### config.mk
export PLATFORM = asap7
export DESIGN_NAME = reservoir_sequencer
export DESIGN_NICKNAME = d
export VERILOG_FILES = /design/src/rtl/reservoir_sequencer.sv
export SDC_FILE = /design/constraint.sdc
export NUM_CORES = 1
export LEC_CHECK = 0
export CAP_MARGIN = 0
export CORE_MARGIN = 1
export CORE_UTILIZATION = 60
export CORNER = TC
export DETAILED_ROUTE_END_ITERATION = 16
export DONT_BUFFER_PORTS = 1
export GPL_TIMING_DRIVEN = 0
export MAX_ROUTING_LAYER = M5
export PLACE_DENSITY = 0.9
export RECOVER_POWER = 50
export SETUP_SLACK_MARGIN = 5.0
export SLEW_MARGIN = 0
export SYNTH_ARGS = -nofsm -noshare
export SYNTH_HDL_FRONTEND = slang
export SYNTH_SLANG_ARGS = --single-unit
### constraint.sdc
# times in ps, capacitances in fF
create_clock -name clk -period 480 [get_ports clk]
set_input_delay 0 -clock clk [delete_from_list [all_inputs] [get_ports clk]]
set_output_delay 0 -clock clk [all_outputs]
set_load 5 [all_outputs]
### src/rtl/reservoir_sequencer.sv
// Reservoir-computing virtual-node sequencer: accepts samples, sweeps the node chain, hands out readouts.
// Optional abort input is compiled in when RESERVOIR_SEQ_ABORT_EN is defined.
module reservoir_sequencer #(
  parameter int DATA_WIDTH = 32,
  parameter int NUM_NODES  = 16,
  localparam int IW        = $clog2(NUM_NODES)
) (
  input  logic                  clk,
  input  logic                  rst,
  input  logic                  start,
  input  logic [15:0]           num_samples,
  input  logic                  sample_valid,
  output logic                  sample_ready,
  input  logic [DATA_WIDTH-1:0] sample_data,
  output logic [DATA_WIDTH-1:0] sample_out,
  output logic                  node_en,
  output logic                  node_load,
  output logic [IW-1:0]         node_idx,
  output logic                  readout_valid,
  input  logic                  readout_ready,
`ifdef RESERVOIR_SEQ_ABORT_EN
  input  logic                  abort,
`endif
  output logic [15:0]           sample_idx,
  output logic                  busy,
  output logic                  done
);

  typedef enum logic [2:0] {
    S_IDLE, S_LOAD, S_WAIT, S_RUN, S_READOUT, S_FINISH
  } state_t;

  localparam logic [IW-1:0] LAST_NODE = IW'(NUM_NODES - 1);

  state_t      state, state_nxt;
  logic [15:0] num_q;
  logic        abort_req;
  logic        last_sample;
  logic        node_last;

`ifdef RESERVOIR_SEQ_ABORT_EN
  // FINISH already ends the run, so an abort there changes nothing.
  assign abort_req = abort && (state != S_IDLE) && (state != S_FINISH);
`else
  assign abort_req = 1'b0;
`endif

  assign last_sample = (sample_idx == (num_q - 16'd1));
  assign node_last   = (node_idx == LAST_NODE);

  always_ff @(posedge clk) begin
    if (rst) state <= S_IDLE;
    else     state <= state_nxt;
  end

  always_comb begin
    state_nxt = state;
    case (state)
      S_IDLE:    if (start) state_nxt = S_LOAD;
      S_LOAD:    state_nxt = (num_q == 16'd0) ? S_FINISH : S_WAIT;
      S_WAIT:    if (sample_valid) state_nxt = S_RUN;
      S_RUN:     if (node_last) state_nxt = S_READOUT;
      S_READOUT: if (readout_ready) state_nxt = last_sample ? S_FINISH : S_WAIT;
      S_FINISH:  state_nxt = S_IDLE;
      default:   state_nxt = S_IDLE;
    endcase
    if (abort_req) state_nxt = S_FINISH;
  end

  always_comb begin
    sample_ready  = (state == S_WAIT);
    node_load     = (state == S_LOAD);
    node_en       = (state == S_RUN);
    readout_valid = (state == S_READOUT);
    done          = (state == S_FINISH);
    busy          = (state != S_IDLE);
  end

  // Run bookkeeping and the sample register; an abort suppresses any handshake in the same cycle.
  always_ff @(posedge clk) begin
    if (rst) begin
      num_q      <= '0;
      sample_idx <= '0;
      node_idx   <= '0;
      sample_out <= '0;
    end else begin
      if (state == S_IDLE && start) begin
        num_q      <= num_samples;
        sample_idx <= '0;
      end
      if (state == S_READOUT && readout_ready && !last_sample && !abort_req)
        sample_idx <= sample_idx + 16'd1;
      if (state == S_WAIT && sample_valid && !abort_req)
        sample_out <= sample_data;
      node_idx <= (state == S_RUN && state_nxt == S_RUN) ? node_idx + IW'(1) : '0;
    end
  end

endmodule

==> out/results.txt, run 1 <==
status - finished, final reports clean
RSZ-0062 raised after global routing - no
Main synth FF type - DFFHQNx1
Syn. warnings - 1
setup ws final - 23.2 ps
Post-synth top cells - 71 x DFFHQNx1, 67 x INVx1, 50 x OA211x2, 36 x AO21x1, 30 x AND3x1
sequential area share after synthesis - 36.5%
Sw Pwr - 0.169 mW
CP Capture Type - flop
final hold vios - 0
first-pass GRT wire length - 2130 um
Async SR Flop Fraction - 0%
CTS buffer count - 9
setup violators final - 0
M3 WL - 855 um
slowest stage delay, CP - 85 ps
clock share of power - 26.2%
worst skew pair latency - 68 ps
initial DRC count - 154
buffers plus inverters on the worst setup path - 5
CP max stage cell - DFFHQNx1
vias in the first global route - 4422
Post-DP Area - 58.7 um2
Die Y - 11.7 um
top area cells in the synthesized netlist - DFFHQNx1 37%, OA211x2 10%, AO21x1 5.6%
DR WL/cell - 2.27 um
Synth cell types - 34
FP Rows - 35
WP data required - 536 ps
Critical Path Source Type - flop
combinational share of power - 33.6%
GR Overflow Total - 0
worst slew pin tran - 96.1 ps
Slew headroom - 70.0%
power share of the sequential group - 40.3%
core area - 91.3 um2
CTS max path bufs - 2
pin count of the biggest net entering global routing - 13
most frequent CP cell - BUFx6f
Clock Sinks - 71
vias after detailed routing - 5304
max cap viols - 0
Cells after Synth - 443
# port buffers - 0
critical-path cell list - AND4x1, BUFx6f, AND2x2, XNOR2x2, OR5x1, OR5x1, BUFx6f, BUFx6f, AOI21x1, BUFx2, OA21x2, BUFx2
worst-case clock skew - 6.06 ps
die width - 11.7 um
first-pass detailed-route iteration total - 6
Leak - 70.4 nW
initial core utilization - 62.1%
vias per inst - 7.25
Final Instance Area - 75.4 um2
drt drc - 0
TNS Setup - 0 ps
CTS tree - built
Post-Synthesis Cell Area - 56.7 um2
share of cells above drive strength 1 - 54.2%
pwr/cell area - 6890 nW/um2
post-layout min period - 457 ps
n_diodes - 0
crit-path max FO - 10
count leader, synth - DFFHQNx1
area leader, netlist - DFFHQNx1
syn avg cell area - 0.128 um2
delay-heaviest family, CP - simple AND/OR/NAND/NOR gates
final WL - 1660 um
CP Class - reg -> reg
Worst IR Drop VDD - 0.00267 V
final worst path period share - 95.2%
die area - 137 um2
M2 wire length - 480 um
Detail Route Antenna Nets - 0
final HPWL from detailed placement - 914 um
Net Count, Synth - 496
Internal - 0.351 mW
Nets - 710
H-tree depth - 3
Tot GR Track Use - 15.7%
fin. max-slew vios - 0
Yosys reg bits - 71
Worst-path clk slew - 40 ps
M4 Wirelength - 222 um
CP arrival - 513 ps
fmax - 2190 MHz
IO Pins - 111
gpl congestion - 0.583
sw frac - 32.4%
pre-CTS setup slack - 48.0 ps
CTS Root Cell - BUFx2
area delta synth->final - 33.1%
Worst Hold Class - in -> reg
Synth top area share - 36.5%
==> final timing paths <==
kind / start / to / slack, ps / cells past startpoint
setup / recovery: num_q[1] / state[2] / 23 / 12
hold / removal: start / num_q[10] / 5 / 4
setup reg to reg: num_q[1] / state[2] / 23 / 12
hold reg to reg: node_idx[0] / node_idx[0] / 63 / 1
==> stage by stage <==
step                      power [mW]  hold slack, ps  util (%)  instances
final                          0.520            4.62      82.6        732
after global placement         0.346            19.5      64.3        513
after global routing           0.529            1.25      82.6        732
after CTS                      0.496           -25.9      75.0        637
after detailed placement       0.348            19.6      64.3        513
after floorplan                0.336            18.4         -        443
==> what timing repair did <==
action                                 4_1_cts  5_1_grt
hold buffers                               108       95
gates resized for setup                      0        0
setup buffers                                0        0
endpoints found under the hold margin       61       48
==> layout make-up <==
cell class	instances	area [um2]
Fill cell	336	15.9
Buffer	35	2.95
Sequential cell	71	20.7
Inverter	67	2.93
Multi-Input combinational cell	270	30.1
Clock buffer	14	1.74
Clock inverter	2	0.175
Timing Repair Buffer	203	14.8
Tap cell	70	2.04
==> sequential cells by signal, summed over array words and instances, names as in the netlist <==
| register | cells |
|---|---|
| sample_out | 32 |
| num_q | 16 |
| sample_idx | 16 |
| node_idx | 4 |
| state | 3 |
==> layout by cell type (no fill, tap or decap), drive strengths merged <==
cell	Yosys	layout
OA21	7	7
MAJ	1	1
OR2	6	6
AO32	1	1
AND4	16	16
AO22	2	2
INV	67	69
OA211	50	50
AND5	6	6
AO21	36	36
AO211	8	8
DFFHQN	71	71
AND3	31	31
NAND3	2	2
AOI211	6	6
OAI21	2	2
OAI22	1	1
AO221	8	8
XNOR2	17	17
AND2	13	13
XOR2	2	2
NOR2	15	15
OR3	5	5
OR5	5	5
AOI21	6	6
NAND2	21	21
BUF	35	252
OR4	3	3
==> logic make-up (layout without fill, tap and decap cells) <==
group / count (synthesis) / after routing / share of synthesized area [%]
xor gates and xnor gates: 19 / 19 / 5.48
adders and majority gates: 1 / 1 / 0.231
DFF: 71 / 71 / 36.5
buffers and inverters: 102 / 321 / 10.4
and+or+nand+nor: 123 / 123 / 20.4
AOI/OAI and AO/OA: 127 / 127 / 27.0
==> tightest hold or removal path: stages <==
cell,delay (ps)
BUFx2,15
AND2x2,25
OA211x2,33
BUFx2,19
==> power by group through the flow <==
stage	logic, mW	clock network, mW	registers, mW
global placement	0.129	0	0.216
finish	0.175	0.136	0.209
global route	0.179	0.139	0.210
CTS	0.155	0.132	0.209
detailed placement	0.131	0	0.217
floorplan	0.121	0	0.215
==> per-layer routing <==
metal	track usage (%)	part of all wire (%)	vias up
M1	-	-	1974
M2	23.5	29	2747
M3	25.8	52	485
M4	5.14	13	98
M5	4.20	6.0	0
M6	-	0	0
M7	-	0	-
Power figures use the tool's default switching activity.
==> run 2, diff against run 1 <==
--- a/config.mk
+++ b/config.mk
@@ -6,9 +6,11 @@
 export NUM_CORES = 1
 export LEC_CHECK = 0
 export CAP_MARGIN = 0
+export CORE_ASPECT_RATIO = 0.8
 export CORE_MARGIN = 1
 export CORE_UTILIZATION = 60
 export CORNER = TC
+export CTS_CLUSTER_DIAMETER = 25
 export DETAILED_ROUTE_END_ITERATION = 16
 export DONT_BUFFER_PORTS = 1
 export GPL_TIMING_DRIVEN = 0
==> out/results.txt, run 2 (synthesis gave the netlist of run 1 again) <==
most frequent cells in the layout - 223 x BUFx2, 71 x DFFHQNx1, 67 x INVx1
Worst-path clk slew - 24 ps
Register Area - 20.7 um2
Top Registers - sample_out: 32 flops, num_q: 16 flops, sample_idx: 16 flops
fmax - 2200 MHz
M3 WL - 757 um
PostCTS Resize Cnt - 0
max cap viols - 0
# port buffers - 0
Nets - 699
Slew headroom - 71.1%
Post-DP Area - 58.5 um2
post-layout min period - 454 ps
worst skew pair latency - 64 ps
GR Overflow Total - 0
Pwr Total - 0.503 mW
post-layout util - 82.0%
fin. max-slew vios - 0
Detail Route Antenna Nets - 0
CP arrival - 506 ps
Biggest register - sample_out
Placed Instances - 505
slowest stage delay, CP - 78 ps
CTS max path bufs - 2
RSZ-0062 raised after global routing - no
final HPWL from detailed placement - 945 um
die width - 12.9 um
first-pass detailed-route iteration total - 4
CP Class - reg -> reg
Worst IR Drop VDD - 0.00388 V
pin count of the biggest net entering global routing - 12
Worst Hold Class - in -> reg
core area - 90.4 um2
Final Instance Area - 74.2 um2
n_diodes - 0
H-tree depth - 3
Clock Sinks - 71
most common cell after layout, fill and taps aside - BUFx2
# fillers - 329
CTS Root Cell - BUFx4
gpl congestion - 0.627
initial DRC count - 144
pwr/cell area - 6790 nW/um2
final WL - 1580 um
first-pass GRT wire length - 2160 um
Die Y - 10.7 um
DR WL/cell - 2.22 um
worst slew pin tran - 92.5 ps
CTS buffer count - 9
Critical Path Source Type - flop
vias per inst - 7.45
die area - 138 um2
FP Rows - 31
TNS Setup - 0 ps
final hold vios - 0
WP data required - 532 ps
Tot GR Track Use - 16.1%
drt drc - 0
IO Pins - 111
CP Capture Type - flop
critical-path cell list - AND4x1, AND2x2, XNOR2x2, OR5x1, OR5x1, BUFx6f, BUFx6f, AOI21x1, BUFx2, OA21x2, BUFx2
crit-path max FO - 10
vias after detailed routing - 5313
worst-case clock skew - 4.01 ps
final worst path period share - 94.6%
final cell count without fillers - 713
area of the multi-input gates - 30.1 um2
hold_ws - 1.71 ps
M2 wire length - 508 um
status - finished, final reports clean
Leak - 69.3 nW
vias in the first global route - 4503
initial core utilization - 62.7%
pre-CTS setup slack - 49.5 ps
setup violators final - 0
setup ws final - 25.9 ps
Largest register FFs - 32
area delta synth->final - 30.8%
CP max stage cell - DFFHQNx1
M4 Wirelength - 232 um
share of cells above drive strength 1 - 53.5%
CTS tree - built
==> run 2: changes by cell type in the layout (fill, tap and decap cells not counted), sizes merged <==
cell,delta
BUF,-11
==> run 2: path summary, 6_finish.rpt <==
check | start | endpoint | slack [ps] | depth (start not counted)
setup / recovery | num_q[6] | state[2] | 26 | 11
hold / removal | sample_data[8] | sample_out[8] | 2 | 4
setup reg to reg | num_q[6] | state[2] | 26 | 11
hold reg to reg | node_idx[0] | node_idx[0] | 66 | 1
==> run 2: layout make-up <==
type                    count  share of cell area, %
clock buffers              14                   2.08
plain buffers              35                   3.97
well taps                  62                   2.44
repair buffers            192                   18.9
clock inverters             2                  0.197
multi-input cells         270                   40.6
inverters                  67                   3.95
flip-flops and latches     71                   27.9
==> run 2: metal layers <==
metal | part of all wire [%] | global-route usage [%] | vias up
M1 | - | - | 1953
M2 | 32 | 26.4 | 2741
M3 | 48 | 24.3 | 525
M4 | 15 | 6.02 | 94
M5 | 5.4 | 3.58 | 0
M6 | 0 | - | 0
M7 | 0 | - | -
==> run 2: critical path, delay by kind of cell (launching register included) <==
family | cells | cell delay (ps)
flip-flops | 1 | 78
XOR/XNOR | 1 | 37
AO/OA/AOI/OAI | 2 | 34
buffers and inverters | 4 | 91
AND/OR/NAND/NOR | 4 | 199
==> run 2: timing repair <==
item / 4_1_cts / 5_1_grt
hold buffers: 105 / 87
hold endpoints to repair: 58 / 51
setup buffers: 0 / 0
==> run 2: power by group <==
group | leakage (nW) | internal (mW) | switching (mW)
logic | 51.5 | 0.0865 | 0.0847
clock network | 2.05 | 0.0588 | 0.0633
registers | 15.7 | 0.198 | 0.0125
total | 69.3 | 0.343 | 0.160
